==> config.mk <==
export PLATFORM = ihp-sg13g2
export DESIGN_NAME = bcd_time_counter
export DESIGN_NICKNAME = d
export VERILOG_FILES = /design/src/rtl/bcd_time_counter_pkg.sv /design/src/rtl/bcd_time_counter_tick_gen.sv /design/src/rtl/bcd_time_counter.sv
export SDC_FILE = /design/constraint.sdc
export NUM_CORES = 1
export LEC_CHECK = 0
export ABC_AREA = 0
export BUFFER_PORTS_ARGS = -buffer_cell sg13g2_buf_2
export CAP_MARGIN = 25
export CORE_MARGIN = 20
export CORE_UTILIZATION = 40
export CTS_BUF_LIST = sg13g2_buf_16
export DETAILED_ROUTE_END_ITERATION = 12
export PLACE_DENSITY = 0.69
export SETUP_SLACK_MARGIN = 0.05
export SLEW_MARGIN = 20
export SYNTH_ARGS = -nofsm -noshare
export SYNTH_HDL_FRONTEND = slang
export SYNTH_SLANG_ARGS = --single-unit
==> constraint.sdc <==
create_clock -name in_CLK -period 1.4 [get_ports in_CLK]
set_input_delay 0.28 -clock in_CLK [delete_from_list [all_inputs] [get_ports in_CLK]]
set_output_delay 0.28 -clock in_CLK [all_outputs]
set_load 0.02 [all_outputs]
==> src/rtl/bcd_time_counter_pkg.sv <==
// Shared types and constants for the BCD time-of-day counter.
// bcd_inc steps a two-digit BCD field by one and wraps at (max_h, max_l).
package bcd_time_counter_pkg;

   typedef logic [3:0] bcd_t;

   typedef struct packed {
      bcd_t hi;
      bcd_t lo;
   } bcd_pair_t;

   localparam bcd_t SEC_MAX_H     = 4'd5;
   localparam bcd_t MIN_MAX_H     = 4'd5;
   localparam bcd_t HR_MAX_H      = 4'd2;
   localparam bcd_t HR_MAX_L_AT_2 = 4'd3;
   localparam bcd_t DIGIT_MAX     = 4'd9;

   function automatic bcd_pair_t bcd_inc(input bcd_pair_t v, input bcd_t max_h,
                                         input bcd_t max_l);
      bcd_pair_t r;
      if (v.hi == max_h && v.lo == max_l) begin
         r = '0;
      end else if (v.lo == DIGIT_MAX) begin
         r.hi = v.hi + 4'd1;
         r.lo = 4'd0;
      end else begin
         r.hi = v.hi;
         r.lo = v.lo + 4'd1;
      end
      return r;
   endfunction

endpackage

==> src/rtl/bcd_time_counter_tick_gen.sv <==
// Prescaler: counts 0..CLK_HZ-1 while in_RUN is high and flags the terminal count
// as a one-cycle tick.
module bcd_time_counter_tick_gen #(
   parameter int unsigned CLK_HZ = 50000000,
   parameter int unsigned CNT_W  = 26
) (
   input  logic in_CLK,
   input  logic in_RST,
   input  logic in_RUN,
   output logic out_TICK
);

   localparam logic [CNT_W-1:0] CntLast = CNT_W'(CLK_HZ - 1);

   logic [CNT_W-1:0] cnt_q, cnt_d;

   always_comb begin
      out_TICK = in_RUN && (cnt_q == CntLast);
      cnt_d    = cnt_q;
      if (in_RUN) begin
         cnt_d = (cnt_q == CntLast) ? '0 : cnt_q + 1'b1;
      end
   end

   always_ff @(posedge in_CLK or posedge in_RST) begin
      if (in_RST) begin
         cnt_q <= '0;
      end else begin
         cnt_q <= cnt_d;
      end
   end

endmodule

==> src/rtl/bcd_time_counter.sv <==
// 24-hour hh:mm:ss counter kept as six BCD digits, advanced by a 1 Hz tick and by
// single-cycle minute/hour set pulses.
module bcd_time_counter
   import bcd_time_counter_pkg::*;
#(
   parameter int unsigned CLK_HZ = 50000000,
   parameter int unsigned CNT_W  = 26
) (
   input  logic in_CLK,
   input  logic in_RST,
   input  logic in_RUN,
   input  logic in_SET_MIN,
   input  logic in_SET_HR,
   output bcd_t out_SEC_L,
   output bcd_t out_SEC_H,
   output bcd_t out_MIN_L,
   output bcd_t out_MIN_H,
   output bcd_t out_HR_L,
   output bcd_t out_HR_H,
   output logic out_TICK
);

   logic      tick;
   logic      sec_carry, min_carry;
   bcd_pair_t sec_q, sec_d, min_q, min_d, hr_q, hr_d;
   logic      tick_q, tick_d;

   bcd_time_counter_tick_gen #(
      .CLK_HZ(CLK_HZ),
      .CNT_W (CNT_W)
   ) u_tick_gen (
      .in_CLK  (in_CLK),
      .in_RST  (in_RST),
      .in_RUN  (in_RUN),
      .out_TICK(tick)
   );

   // Carries come only from the tick ripple; set pulses never carry upward, and a set
   // plus a carry in the same cycle step the field twice.
   always_comb begin
      sec_carry = tick && (sec_q.hi == SEC_MAX_H) && (sec_q.lo == DIGIT_MAX);
      min_carry = sec_carry && (min_q.hi == MIN_MAX_H) && (min_q.lo == DIGIT_MAX);

      sec_d = sec_q;
      if (tick) sec_d = bcd_inc(sec_q, SEC_MAX_H, DIGIT_MAX);

      min_d = min_q;
      if (in_SET_MIN) min_d = bcd_inc(min_d, MIN_MAX_H, DIGIT_MAX);
      if (sec_carry)  min_d = bcd_inc(min_d, MIN_MAX_H, DIGIT_MAX);

      hr_d = hr_q;
      if (in_SET_HR) hr_d = bcd_inc(hr_d, HR_MAX_H, HR_MAX_L_AT_2);
      if (min_carry) hr_d = bcd_inc(hr_d, HR_MAX_H, HR_MAX_L_AT_2);

      tick_d = tick;
   end

   always_ff @(posedge in_CLK or posedge in_RST) begin
      if (in_RST) begin
         sec_q  <= '0;
         min_q  <= '0;
         hr_q   <= '0;
         tick_q <= 1'b0;
      end else begin
         sec_q  <= sec_d;
         min_q  <= min_d;
         hr_q   <= hr_d;
         tick_q <= tick_d;
      end
   end

   assign out_SEC_L = sec_q.lo;
   assign out_SEC_H = sec_q.hi;
   assign out_MIN_L = min_q.lo;
   assign out_MIN_H = min_q.hi;
   assign out_HR_L  = hr_q.lo;
   assign out_HR_H  = hr_q.hi;
   assign out_TICK  = tick_q;

endmodule

==> impl_summary.log, run 1 <==
[metrics] setup repair after global routing missed its margin: yes
[metrics] core region area: approximately 0.012 mm2
[metrics] net count reported at finish: 433
[metrics] routability cong.: approximately 0.52
[metrics] Post-Synthesis Mean Instance Area: about 17 um2
[metrics] logic gate share of total power: 21.7%
[metrics] post-DP HPWL: ~7.0 mm
[metrics] startpoint of the worst-slack reg-to-reg timing path: u_tick_gen.cnt_q[16]$_DFFE_PP0P_
[metrics] post-layout instance count excluding filler cells: around 430
[metrics] final sum of negative setup slack: 0 ns
[metrics] Pwr Density: approximately 760 mW/mm2
[metrics] final slew viol count: 0
[metrics] distinct cell type count after synthesis: 29
[metrics] global-route usage over all layers: under 10%
[metrics] cell at the root of the clock tree: sg13g2_buf_16
[metrics] Required @ worst endpoint: roughly 1.4 ns
[metrics] switching pwr: ~1.2 mW
[metrics] Total Die Area: 0.02300 mm2
[metrics] cell area after synthesis: roughly 0.0050 mm2
[metrics] warnings from Yosys: 1
[metrics] Setup Skew: around 0.0024 ns
[metrics] number of max-fanout violations in the final report: 0
[metrics] routed wire length per instance: 22.04 um
[metrics] hold buffer count at CTS: 0
[metrics] die extent in x: between 150 and 200 um
[metrics] internal power of the cells: between 3 and 4 mW
[metrics] die span in y: ~150 um
[metrics] pin count of the biggest net entering global routing: 9
[metrics] share of the cycle needed by the critical path after routing: a little under 100%
[metrics] Worst IR Drop VDD: between 0.007 and 0.008 V
[metrics] clock edge transition at the registers on the reported setup and hold paths: roughly 0.02 ns
[metrics] H-Tree Depth: 3
[metrics] Routed WL: 9.500 mm
[metrics] transition time at the pin with the least slew margin: 0.2278 ns
[metrics] initial antenna violation count: 0
[metrics] Num Clock Sinks: 51
[metrics] count of input and output buffers: 29
[metrics] headroom to the max-slew limit: between 90% and 100%
[metrics] clock share of power: between 20% and 30%
[metrics] number of clock buffers inserted by TritonCTS: 9
[metrics] number of cells after detailed placement: 399
[metrics] number of diodes added for antenna fixing: 0
[metrics] sequential element share of the synthesized area: approximately half
[metrics] CTS tree: built
[metrics] post-route DRC violation count: 0
[metrics] fraction of final layout cells with drive strength greater than 1: a little over a fifth
[metrics] Tmin final: 1.379 ns
[metrics] relative contribution of sequential cells to total power: slightly above 50%
[metrics] reg-to-reg setup timing slack: 0.02 ns
[metrics] ports placed on the boundary: 30
[metrics] Vias/cell: around 6.0
[metrics] #FFs+latches synth: approximately 50
[metrics] worst-case hold path end point: u_tick_gen.cnt_q[6]$_DFFE_PP0P_
[metrics] hold wc startpoint: u_tick_gen.cnt_q[6]$_DFFE_PP0P_
[metrics] number of nets produced by synthesis: between 300 and 400
[metrics] number of DRC markers in iteration 0: 132
[metrics] number of instances in the synthesized netlist: 296
[metrics] start-to-end type of the worst setup path: reg2reg
[metrics] number of cells on the worst hold path: 1
[metrics] buffer levels on the longest clock path: 2
[metrics] final count of hold timing violations: 0
[metrics] Crit Reg-Reg Endpoint: u_tick_gen.cnt_q[25]$_DFFE_PP0P_
[metrics] maximum fanout along the worst path: 4
[metrics] overall via count from detail_route: 2,566
[metrics] total non-filler cell area in the finished layout: 0.006615 mm2
[metrics] num rows: 28
[metrics] number of global-route vias before repair: approximately 2,400
[metrics] worst hold slack: around 0.28 ns
[metrics] remaining antenna violation count: 0
[metrics] Data arrival, critical path: roughly 1.4 ns
[metrics] # fillers: 636
[metrics] Maximum Capacitance Violations: 0
[metrics] Startpoint Class: flop
[metrics] standby leakage power: ~370 nW
[metrics] number of optimization iterations in the first detailed-route pass: 4
[metrics] global-route wire length before repair: roughly 15 mm
[metrics] fraction of power spent switching nets: ~25%
[metrics] min-delay worst type: reg2reg
[metrics] synth-to-layout area growth: 32.63%
[metrics] timing-limited maximum frequency: 725.3 MHz
[metrics] initial core utilization: 42.32%
[metrics] Final setup viols: 0
[metrics] result of the run: finished, final reports clean
[metrics] num tapcells: 0
[metrics] Post-Place Setup Slack: -0.09515 ns
[metrics] final critical-path setup slack: approximately 0.021 ns
[metrics] endpoint kind of the worst setup timing path: flop
[metrics] area post-placement: around 0.0059 mm2
[metrics] depth of the worst register-to-register path: 8
[metrics] total grt overflow: 0
[metrics] clock network latency to the later pin of the worst-skew pair: 0.16 ns
==> metal layers <==
layer | wire, um | track usage (%) | share of wire (%) | vias to the layer above
Metal2 | 5478 | 14.19 | 58 | 1171
Metal1 | - | - | - | 1340
Metal5 | 0 | 0 | 0 | -
Metal3 | 3841 | 8.011 | 40 | 55
Metal4 | 180 | 0.1184 | 1.9 | 0
==> flip-flops by register name, summed over array words and instances (netlist names) <==
signal and cells:
out_SEC_L 4, out_HR_H 4, out_SEC_H 4, out_TICK 1
out_MIN_H 4, u_tick_gen.cnt_q 26, out_MIN_L 4, out_HR_L 4
==> synthesized netlist by cell type <==
| master | number | area share (%) |
|---|---|---|
| sg13g2_a221oi_1 | 1 | 0.29 |
| sg13g2_and2_1 | 8 | 1.5 |
| sg13g2_a21o_1 | 5 | 1.3 |
| sg13g2_nand3b_1 | 1 | 0.25 |
| sg13g2_mux2_1 | 6 | 2.2 |
| sg13g2_buf_2 | 2 | 0.36 |
| sg13g2_nand4_1 | 18 | 3.9 |
| sg13g2_nor4_1 | 8 | 1.7 |
| sg13g2_a21oi_1 | 13 | 2.4 |
| sg13g2_or3_1 | 1 | 0.25 |
| sg13g2_nand2b_1 | 9 | 1.6 |
| sg13g2_a22oi_1 | 3 | 0.65 |
| sg13g2_and3_1 | 4 | 1.0 |
| sg13g2_inv_1 | 15 | 1.6 |
| sg13g2_buf_1 | 3 | 0.44 |
| sg13g2_nor4_2 | 2 | 0.87 |
| sg13g2_nand2_2 | 1 | 0.22 |
| sg13g2_nor3_1 | 11 | 2.0 |
| sg13g2_xnor2_1 | 21 | 6.1 |
| sg13g2_or2_1 | 2 | 0.36 |
| sg13g2_and4_1 | 2 | 0.58 |
| sg13g2_xor2_1 | 17 | 4.9 |
| sg13g2_o21ai_1 | 8 | 1.5 |
| sg13g2_nor2_1 | 26 | 3.8 |
| sg13g2_nand2_1 | 19 | 2.8 |
| sg13g2_nand3_1 | 26 | 4.7 |
| sg13g2_or4_1 | 2 | 0.58 |
| sg13g2_nor2b_1 | 11 | 2.0 |
| sg13g2_dfrbpq_1 | 51 | 50 |
==> power groups by stage <==
stage	combinational [mW]	sequential (mW)	clock, mW
floorplan	0.547	2.66	0
global placement	1.04	2.55	0
detailed placement	1.05	2.56	0
CTS	1.06	2.54	1.41
global route	1.20	2.57	1.46
finish	1.09	2.54	1.39
==> per-stage QoR <==
stage / utilization (%) / total power [mW]
after global placement: 49.78 / 3.594
after global routing: 56.13 / 5.225
after floorplan: - / 3.205
after detailed placement: 49.78 / 3.609
final: 56.13 / 5.013
after CTS: 54.28 / 5.010
==> cells by family after synthesis <==
kind of cell    synth area share (%)
simple gates                   28.19
flops                          50.09
xor+xnor                       11.06
compound gates                 6.036
buf+inv                        2.437
mux                            2.183
==> critical path, stage by stage, from the launching register on <==
cell	delay (ns)
sg13g2_dfrbpq_2	0.19
sg13g2_buf_1	0.13
sg13g2_and3_1	0.19
sg13g2_nand4_1	0.18
sg13g2_nor3_2	0.13
sg13g2_buf_2	0.13
sg13g2_nand4_1	0.14
sg13g2_xor2_1	0.13
sg13g2_nor2_1	0.05
==> worst max path at each step <==
stage	from	end	slack, ns
floorplan	in_RUN	out_MIN_H[1]$_DFF_PP0_	-0.05
global placement	in_RUN	u_tick_gen.cnt_q[25]$_DFFE_PP0P_	-0.06
detailed placement	in_RUN	u_tick_gen.cnt_q[25]$_DFFE_PP0P_	-0.1
CTS	u_tick_gen.cnt_q[14]$_DFFE_PP0P_	out_HR_H[3]$_DFF_PP0_	0.04
global route	u_tick_gen.cnt_q[22]$_DFFE_PP0P_	out_MIN_L[3]$_DFF_PP0_	-0.05
finish	u_tick_gen.cnt_q[16]$_DFFE_PP0P_	u_tick_gen.cnt_q[25]$_DFFE_PP0P_	0.02
==> layout make-up <==
type / count / area (um2) / share of cell area [%]
Sequential cell: 51 / 2515 / 38.01
Multi-Input combinational cell: 225 / 2471 / 37.36
Timing Repair Buffer: 126 / 1110 / 16.79
Clock buffer: 9 / 408.2 / 6.171
Inverter: 15 / 83.46 / 1.262
Clock inverter: 5 / 27.22 / 0.4114
==> timing repair <==
action,in CTS,in global routing
pin swaps,11,24
setup buffers,7,11
setup endpoints to repair,11,31
gates resized for setup,8,25
==> layout by cell type, fill, tap and decap left out, types with 8 or more instances in the layout <==
cell type and count:
sg13g2_nor2b_1 11, sg13g2_a21oi_1 9, sg13g2_nand3_1 26, sg13g2_xor2_1 17, sg13g2_nand2_1 15, sg13g2_nand4_1 18
sg13g2_buf_16 9, sg13g2_dfrbpq_2 9, sg13g2_nor2_1 25, sg13g2_xnor2_1 21, sg13g2_o21ai_1 8, sg13g2_buf_2 42
sg13g2_dfrbpq_1 42, sg13g2_inv_1 19, sg13g2_buf_1 75, sg13g2_nand2b_1 9
No activity file was read; power rests on OpenSTA's default activity.
==> run 2, diff against run 1 <==
Settings changed: ABC_AREA 0 to 1.
==> run 2 against run 1 <==
  * Maximum frequency is 2.6% higher
  * Combinational power rose by 17%
  * Sequential share of layout area down 0.81 points
  * Core utilization shrank 1.9 points
  * Die area up 3.8%
  * Worst setup slack better by 0.035 ns
==> impl_summary.log, run 2 <==
[metrics] overall via count from detail_route: 2,692 (+4.9%)
[metrics] Total Die Area: 0.02387 mm2 (+3.8%)
[metrics] pin count of the biggest net entering global routing: 9 (unchanged)
[metrics] die extent in x: 154.5 um (+1.9%)
[metrics] num rows: 29 (+3.6%)
[metrics] global-route wire length before repair: 15.45 mm (+5.4%)
[metrics] Num Clock Sinks: 51 (unchanged)
[metrics] area post-placement: 0.005851 mm2 (-0.28%)
[metrics] CP max stage delay: 0.20 ns (about the same)
[metrics] largest register by flop count: u_tick_gen.cnt_q
[metrics] Startpoint Class: flop
[metrics] share of the core filled with cells: 54.20% (-1.9 points)
[metrics] core region area: 0.01252 mm2 (+6.3%)
[metrics] cell area after synthesis: 0.005245 mm2 (+5.2%)
[metrics] family with the most delay on the worst path: simple AND/OR/NAND/NOR gates
[metrics] initial core utilization: 41.89% (-0.43 points)
[metrics] warnings from Yosys: 1 (unchanged)
[metrics] most area-hungry cell type in the Yosys netlist: sg13g2_dfrbpq_1
[metrics] synth-to-layout area growth: 29.40%
[metrics] initial antenna violation count: 0 (unchanged)
[metrics] Routed WL: 9.803 mm (+3.2%)
[metrics] #FFs+latches synth: 51 (unchanged)
[metrics] global-route usage over all layers: 5.549% (+0.16 points)
[metrics] clock edge transition at the registers on the reported setup and hold paths: 0.02 ns (about the same)
[metrics] routed wire length per instance: 20.01 um (-9.2%)
[metrics] ports placed on the boundary: 30 (unchanged)
[metrics] Vias/cell: 5.494 (-7.7%)
[metrics] number of flip-flops in the largest register: 26 (unchanged)
[metrics] number of optimization iterations in the first detailed-route pass: 4 (unchanged)
[metrics] Critical path buffers and inverters: 2 (unchanged)
[metrics] ranking of synthesized cells by instance count: sg13g2_nand2_1 (59), sg13g2_inv_1 (52), sg13g2_nor2_1 (52), sg13g2_dfrbpq_1 (51), sg13g2_nand3_1 (24)
[metrics] endpoint kind of the worst setup timing path: flop
[metrics] Pwr Density: 774.0 mW/mm2 (+2.1%)
[metrics] remaining antenna violation count: 0 (unchanged)
[metrics] die span in y: 154.5 um (+1.9%)
[metrics] standby leakage power: 391.1 nW (+7.1%)
[metrics] clock network latency to the later pin of the worst-skew pair: 0.16 ns (about the same)
[metrics] number of cells after detailed placement: 438 (+9.8%)
[metrics] sequential element share of the synthesized area: 47.63% (-2.5 points)
[metrics] min-delay worst type: reg2reg
[metrics] post-route DRC violation count: 0 (unchanged)
[metrics] Post-Place Setup Slack: -0.006286 ns (+0.08887 ns)
[metrics] total non-filler cell area in the finished layout: 0.006788 mm2 (+2.6%)
[metrics] routability cong.: 0.5074 (-2.4%)
[metrics] Final setup viols: 0 (unchanged)
[metrics] num tapcells: 0 (unchanged)
[metrics] result of the run: finished, final reports clean
[metrics] number of diodes added for antenna fixing: 0 (unchanged)
[metrics] source of the critical timing path: u_tick_gen.cnt_q[10]$_DFFE_PP0P_
[metrics] post-layout instance count excluding filler cells: 490 (+14%)
[metrics] buffer levels on the longest clock path: 2 (unchanged)
[metrics] number of global-route vias before repair: 2,678 (+10%)
[metrics] most frequent standard cell in the layout excluding fill and tap cells: sg13g2_buf_1
[metrics] leading register cell type out of synthesis: sg13g2_dfrbpq_1
[metrics] timing-limited maximum frequency: 744.1 MHz (+2.6%)
[metrics] Maximum Capacitance Violations: 0 (unchanged)
[metrics] final count of hold timing violations: 0 (unchanged)
[metrics] Setup Skew: 0.003361 ns (+0.0009197 ns)
[metrics] fraction of final layout cells with drive strength greater than 1: 26.53% (+5.6 points)
[metrics] net count reported at finish: 492 (+14%)
[metrics] transition time at the pin with the least slew margin: 0.1781 ns (-0.04969 ns)
[metrics] share of the cycle needed by the critical path after routing: 95.99% (-2.5 points)
[metrics] Tmin final: 1.344 ns (-0.03484 ns)
[metrics] number of clock buffers inserted by TritonCTS: 9 (unchanged)
[metrics] count of input and output buffers: 29 (unchanged)
[metrics] number of nets produced by synthesis: 369 (+23%)
[metrics] distinct cell type count after synthesis: 27 (-6.9%)
[metrics] Data arrival, critical path: 1.38 ns (-0.04 ns)
[metrics] post-DP HPWL: 7.169 mm (+2.8%)
[metrics] cell at the root of the clock tree: sg13g2_buf_16
[metrics] ranking of synthesized cells by area: sg13g2_dfrbpq_1 (48%), sg13g2_nand2_1 (8.2%), sg13g2_nor2_1 (7.2%)
[metrics] total grt overflow: 0 (unchanged)
[metrics] number of max-fanout violations in the final report: 0 (unchanged)
[metrics] Worst IR Drop VDD: 0.01485 V (+95%)
[metrics] setup repair after global routing missed its margin: yes
[metrics] final critical-path setup slack: 0.05616 ns (+0.03484 ns)
[metrics] critical-path cell list: nor2_2 > nand3_1 > inv_1 > nand3_1 > nor2_2 > nand3_1 > nor3_2 > nand3_1 > inv_1 > a21oi_1
[metrics] start-to-end type of the worst setup path: reg2reg
[metrics] library cell with the highest instance count after synthesis: sg13g2_nand2_1
[metrics] commonest cells after routing, fill and taps aside: sg13g2_buf_1 (71), sg13g2_inv_1 (49), sg13g2_nor2_1 (44), sg13g2_nand2_1 (43), sg13g2_buf_2 (40)
[metrics] startpoint of the worst-slack reg-to-reg timing path: u_tick_gen.cnt_q[10]$_DFFE_PP0P_
[metrics] portion of synthesized cell area occupied by the leading cell type: 47.63% (-2.5 points)
[metrics] number of instances in the synthesized netlist: 364 (+23%)
[metrics] Required @ worst endpoint: 1.44 ns (about the same)
[metrics] maximum fanout along the worst path: 4 (unchanged)
[metrics] headroom to the max-slew limit: 92.90% (+2.0 points)
[metrics] critical path's slowest cell: sg13g2_dfrbpq_2
[metrics] final slew viol count: 0 (unchanged)
[metrics] H-Tree Depth: 3 (unchanged)
[metrics] Critical Path Most Common Cell: sg13g2_nand3_1
[metrics] Post-Synthesis Mean Instance Area: 14.41 um2 (-14%)
[metrics] number of DRC markers in iteration 0: 74 (-44%)
[metrics] hold wc startpoint: u_tick_gen.cnt_q[2]$_DFFE_PP0P_
[metrics] CTS tree: built
run 2: changes by cell type in the layout (fill, tap and decap cells not counted), sizes merged, moves of 11 or more:
cell and change:
buf -14, nor3 +11, nor2 +32, nand4 -13, inv +37, nand2 +42
run 2: kinds of logic (layout without fill, tap and decap cells):
family          after synthesis  count (layout)  share of synthesized area, %
compound gates               24              24                         4.288
buf+inv                      52             178                         5.396
simple gates                209             209                         34.87
xor+xnor                     27              27                         7.472
flops                        51              51                         47.63
mux                           1               1                        0.3459
run 2: worst reg2reg max path, stage by stage, from the launching register on:
cell	delay, ns
sg13g2_dfrbpq_2	0.20
sg13g2_nor2_2	0.07
sg13g2_nand3_1	0.12
sg13g2_inv_1	0.08
sg13g2_nand3_1	0.12
sg13g2_nor2_2	0.08
sg13g2_nand3_1	0.15
sg13g2_nor3_2	0.18
sg13g2_nand3_1	0.15
sg13g2_inv_1	0.05
sg13g2_a21oi_1	0.04
run 2: repair_timing:
item / 4_1_cts / 5_1_grt
pin swaps: 15 / 37
hold endpoints to repair: 0 / 0
resized for setup: 19 / 45
endpoints found under the setup margin: 7 / 30
hold buffers: 0 / 0
cloned: 0 / 0
setup buffers: 13 / 29
run 2: power by group:
| part | internal, mW | total [mW] | switching, mW |
|---|---|---|---|
| Sequential | 2.42 | 2.61 | 0.188 |
| Clock | 0.944 | 1.37 | 0.428 |
| Combinational | 0.555 | 1.27 | 0.718 |
run 2: worst paths after layout:
check                      slack, ns                         endpoint  depth (start not counted)
hold reg to reg                 0.29  u_tick_gen.cnt_q[2]$_DFFE_PP0P_                          1
hold / removal                  0.29  u_tick_gen.cnt_q[2]$_DFFE_PP0P_                          1
setup reg to reg                0.06           out_MIN_H[2]$_DFF_PP0_                         10
setup / recovery                0.06           out_MIN_H[2]$_DFF_PP0_                         10
min in group asynchronous       0.39               out_TICK$_DFF_PP0_                          2
max in group asynchronous       0.65  u_tick_gen.cnt_q[0]$_DFFE_PP0P_                          4
run 2: metrics by stage:
step           power (mW)  hold slack [ns]   TNS (ns)
6_report            5.254           0.2854          0
5_1_grt             5.510           0.2967    -0.3827
4_1_cts             5.199           0.2878          0
3_5_place_dp        3.777           0.2832  -0.006286
3_3_place_gp        3.745           0.2800          0
2_1_floorplan       3.349           0.2647          0
run 2: cell type report:
type | instances | area [um2]
Clock buffer | 9 | 408.2
Clock inverter | 5 | 27.22
Fill cell | 735 | 5735
Inverter | 52 | 297.6
Multi-Input combinational cell | 261 | 2636
Sequential cell | 51 | 2526
Timing Repair Buffer | 112 | 892.7
run 2: routing by layer:
layer / GRT usage, % / vias up / wire [um]
Metal1: - / 1456 / -
Metal5: 0 / - / 0
Metal2: 13.94 / 1193 / 5516
Metal3: 8.855 / 43 / 3994
Metal4: 0 / 0 / 292
==> run 3, diff against run 2 <==
Settings changed: RECOVER_POWER set to 25.
==> run 3 against run 2 <==
  * Design area shrank 0.11%
  * Critical path type unchanged
  * Final cell count is the same
  * Sequential share of layout area is essentially flat
  * Largest cell class unchanged
  * Largest power group unchanged
  * Sequential power is essentially flat
  * Critical path depth is the same
  * Total power shrank 0.13%
  * Die area is the same
  * Clock power is essentially flat
==> impl_summary.log, run 3 (synthesis gave the netlist of run 2 again) <==
[metrics] relative contribution of sequential cells to total power: 49.6% (about the same)
[metrics] Worst IR Drop VDD: 0.01485 V (about the same)
[metrics] endpoint kind of the worst setup timing path: flop
[metrics] CTS tree: built
[metrics] Crit Reg-Reg Endpoint: out_MIN_H[2]$_DFF_PP0_
[metrics] clock network latency to the later pin of the worst-skew pair: 0.16 ns (about the same)
[metrics] hold wc startpoint: u_tick_gen.cnt_q[2]$_DFFE_PP0P_
[metrics] timing-limited maximum frequency: 740.9 MHz (-0.43%)
[metrics] buffer levels on the longest clock path: 2 (unchanged)
[metrics] number of global-route vias before repair: 2,678 (unchanged)
[metrics] share of the core filled with cells: 54.14% (-0.058 points)
[metrics] Final setup viols: 0 (unchanged)
[metrics] area post-placement: 0.005851 mm2 (unchanged)
[metrics] count of input and output buffers: 29 (unchanged)
[metrics] internal power of the cells: 3.916 mW (about the same)
[metrics] maximum fanout along the worst path: 4 (unchanged)
[metrics] setup repair after global routing missed its margin: yes
[metrics] worst-case hold path end point: u_tick_gen.cnt_q[2]$_DFFE_PP0P_
[metrics] initial antenna violation count: 0 (unchanged)
[metrics] Routed WL: 9.817 mm (+0.14%)
[metrics] Vias/cell: 5.502 (+0.15%)
[metrics] headroom to the max-slew limit: 91.57% (-1.3 points)
[metrics] Tmin final: 1.350 ns (+0.005841 ns)
[metrics] final count of hold timing violations: 0 (unchanged)
[metrics] depth of the worst register-to-register path: 10 (unchanged)
[metrics] post-route DRC violation count: 0 (unchanged)
[metrics] largest register by flop count: u_tick_gen.cnt_q
[metrics] routed wire length per instance: 20.03 um (+0.14%)
[metrics] Setup Skew: 0.003373 ns (+0.00001162 ns)
[metrics] initial core utilization: 41.89% (unchanged)
[metrics] number of diodes added for antenna fixing: 0 (unchanged)
[metrics] most frequent standard cell in the layout excluding fill and tap cells: sg13g2_buf_1
[metrics] num tapcells: 0 (unchanged)
[metrics] synth-to-layout area growth: 29.26%
[metrics] reg-to-reg setup timing slack: 0.05 ns (about the same)
[metrics] commonest cells after routing, fill and taps aside: sg13g2_buf_1 (73), sg13g2_inv_1 (50), sg13g2_nor2_1 (44), sg13g2_nand2_1 (43), sg13g2_buf_2 (38)
[metrics] clock edge transition at the registers on the reported setup and hold paths: 0.02 ns (about the same)
[metrics] fraction of power spent switching nets: 25.37% (-0.031 points)
[metrics] remaining antenna violation count: 0 (unchanged)
[metrics] pin count of the biggest net entering global routing: 9 (unchanged)
[metrics] final sum of negative setup slack: 0 ns (unchanged)
[metrics] cell at the root of the clock tree: sg13g2_buf_16
[metrics] min-delay worst type: reg2reg
[metrics] die span in y: 154.5 um (unchanged)
[metrics] die extent in x: 154.5 um (unchanged)
[metrics] number of cells after detailed placement: 438 (unchanged)
[metrics] net count reported at finish: 492 (unchanged)
[metrics] # fillers: 734 (-0.14%)
[metrics] clock share of power: 26.2% (about the same)
[metrics] standby leakage power: 391.6 nW (+0.13%)
[metrics] fraction of final layout cells with drive strength greater than 1: 25.71% (-0.82 points)
[metrics] Total Die Area: 0.02387 mm2 (unchanged)
[metrics] Num Clock Sinks: 51 (unchanged)
[metrics] result of the run: finished, final reports clean
[metrics] number of flip-flops in the largest register: 26 (unchanged)
[metrics] H-Tree Depth: 3 (unchanged)
[metrics] startpoint of the worst-slack reg-to-reg timing path: u_tick_gen.cnt_q[10]$_DFFE_PP0P_
[metrics] number of optimization iterations in the first detailed-route pass: 4 (unchanged)
[metrics] share of the cycle needed by the critical path after routing: 96.41% (+0.42 points)
[metrics] number of clock buffers inserted by TritonCTS: 9 (unchanged)
[metrics] Post-Place Setup Slack: -0.006286 ns (unchanged)
[metrics] global-route wire length before repair: 15.45 mm (unchanged)
[metrics] Required @ worst endpoint: 1.44 ns (about the same)
[metrics] number of cells on the worst hold path: 1 (unchanged)
[metrics] total power consumption of the routed design: 5.247 mW (-0.13%)
[metrics] number of max-fanout violations in the final report: 0 (unchanged)
[metrics] core region area: 0.01252 mm2 (unchanged)
[metrics] post-DP HPWL: 7.169 mm (unchanged)
[metrics] start-to-end type of the worst setup path: reg2reg
[metrics] routability cong.: 0.5074 (unchanged)
[metrics] switching pwr: 1.331 mW (-0.25%)
[metrics] transition time at the pin with the least slew margin: 0.2114 ns (+0.03335 ns)
[metrics] logic gate share of total power: 24.2% (about the same)
[metrics] overall via count from detail_route: 2,696 (+0.15%)
[metrics] final slew viol count: 0 (unchanged)
[metrics] number of DRC markers in iteration 0: 77 (+4.1%)
[metrics] worst hold slack: 0.2854 ns (unchanged)
[metrics] ports placed on the boundary: 30 (unchanged)
[metrics] post-layout instance count excluding filler cells: 490 (unchanged)
[metrics] Data arrival, critical path: 1.39 ns (about the same)
[metrics] Maximum Capacitance Violations: 0 (unchanged)
[metrics] total grt overflow: 0 (unchanged)
[metrics] Pwr Density: 773.8 mW/mm2 (about the same)
[metrics] global-route usage over all layers: 5.549% (unchanged)
[metrics] final critical-path setup slack: 0.05031 ns (-0.005841 ns)
[metrics] hold buffer count at CTS: 0 (unchanged)
[metrics] total non-filler cell area in the finished layout: 0.006780 mm2 (-0.11%)
[metrics] num rows: 29 (unchanged)
[metrics] Startpoint Class: flop
==> run 3: cell types whose count changed in the layout (fill, tap and decap cells not counted) <==
cell,change
sg13g2_buf_2,-2
sg13g2_dfrbpq_2,-1
sg13g2_inv_2,-1
sg13g2_dfrbpq_1,+1
sg13g2_inv_1,+1
sg13g2_buf_1,+2
==> run 3: routing by layer <==
metal,routed length (um),GRT usage [%]
Metal5,0,0
Metal3,3998,8.855
Metal4,249,0
Metal2,5569,13.94
==> run 3: how the worst max path moves through the flow <==
| stage | startpoint | to | slack, ns | cells after the start |
|---|---|---|---|---|
| 4_1_cts | u_tick_gen.cnt_q[15]$_DFFE_PP0P_ | out_MIN_H[2]$_DFF_PP0_ | 0.05 | 9 |
| 2_1_floorplan | out_HR_L[0]$_DFF_PP0_ | out_HR_H[1]$_DFF_PP0_ | 0.13 | 9 |
| 5_1_grt | u_tick_gen.cnt_q[10]$_DFFE_PP0P_ | out_MIN_H[2]$_DFF_PP0_ | -0.08 | 10 |
| 3_5_place_dp | in_SET_HR | out_HR_H[2]$_DFF_PP0_ | -0.006 | 10 |
| 3_3_place_gp | in_SET_HR | out_HR_H[1]$_DFF_PP0_ | 0.03 | 11 |
| 6_report | u_tick_gen.cnt_q[10]$_DFFE_PP0P_ | out_MIN_H[2]$_DFF_PP0_ | 0.05 | 10 |
==> run 3: layout make-up <==
class	instances	area (um2)	share of cell area, %
clock buffer	9	408.2	6.021
clock inverter	5	27.22	0.4014
inverter	52	295.7	4.362
multi-input combinational	261	2636	38.88
sequential	51	2524	37.22
timing repair buffer	112	889.1	13.11
==> run 3: repair_timing <==
action | CTS | global route
setup buffers | 13 | 29
pin swaps | 15 | 37
resized for setup | 19 | 45
endpoints found under the setup margin | 7 | 30
==> run 3: power by group through the flow <==
stage	Combinational (mW)	Clock [mW]	Sequential (mW)
after floorplan	0.643	0	2.71
after global placement	1.15	0	2.59
after detailed placement	1.18	0	2.60
after CTS	1.20	1.40	2.60
after global routing	1.41	1.44	2.65
final	1.27	1.37	2.60
==> run 3: critical path, stage by stage (launching register included) <==
cell and delay [ns]:
sg13g2_dfrbpq_2 0.20, sg13g2_nor2_2 0.07, sg13g2_nand3_1 0.12, sg13g2_inv_1 0.08, sg13g2_nand3_1 0.12, sg13g2_nor2_2 0.08, sg13g2_nand3_1 0.15, sg13g2_nor3_2 0.18
sg13g2_nand3_1 0.15, sg13g2_inv_1 0.05, sg13g2_a21oi_1 0.04
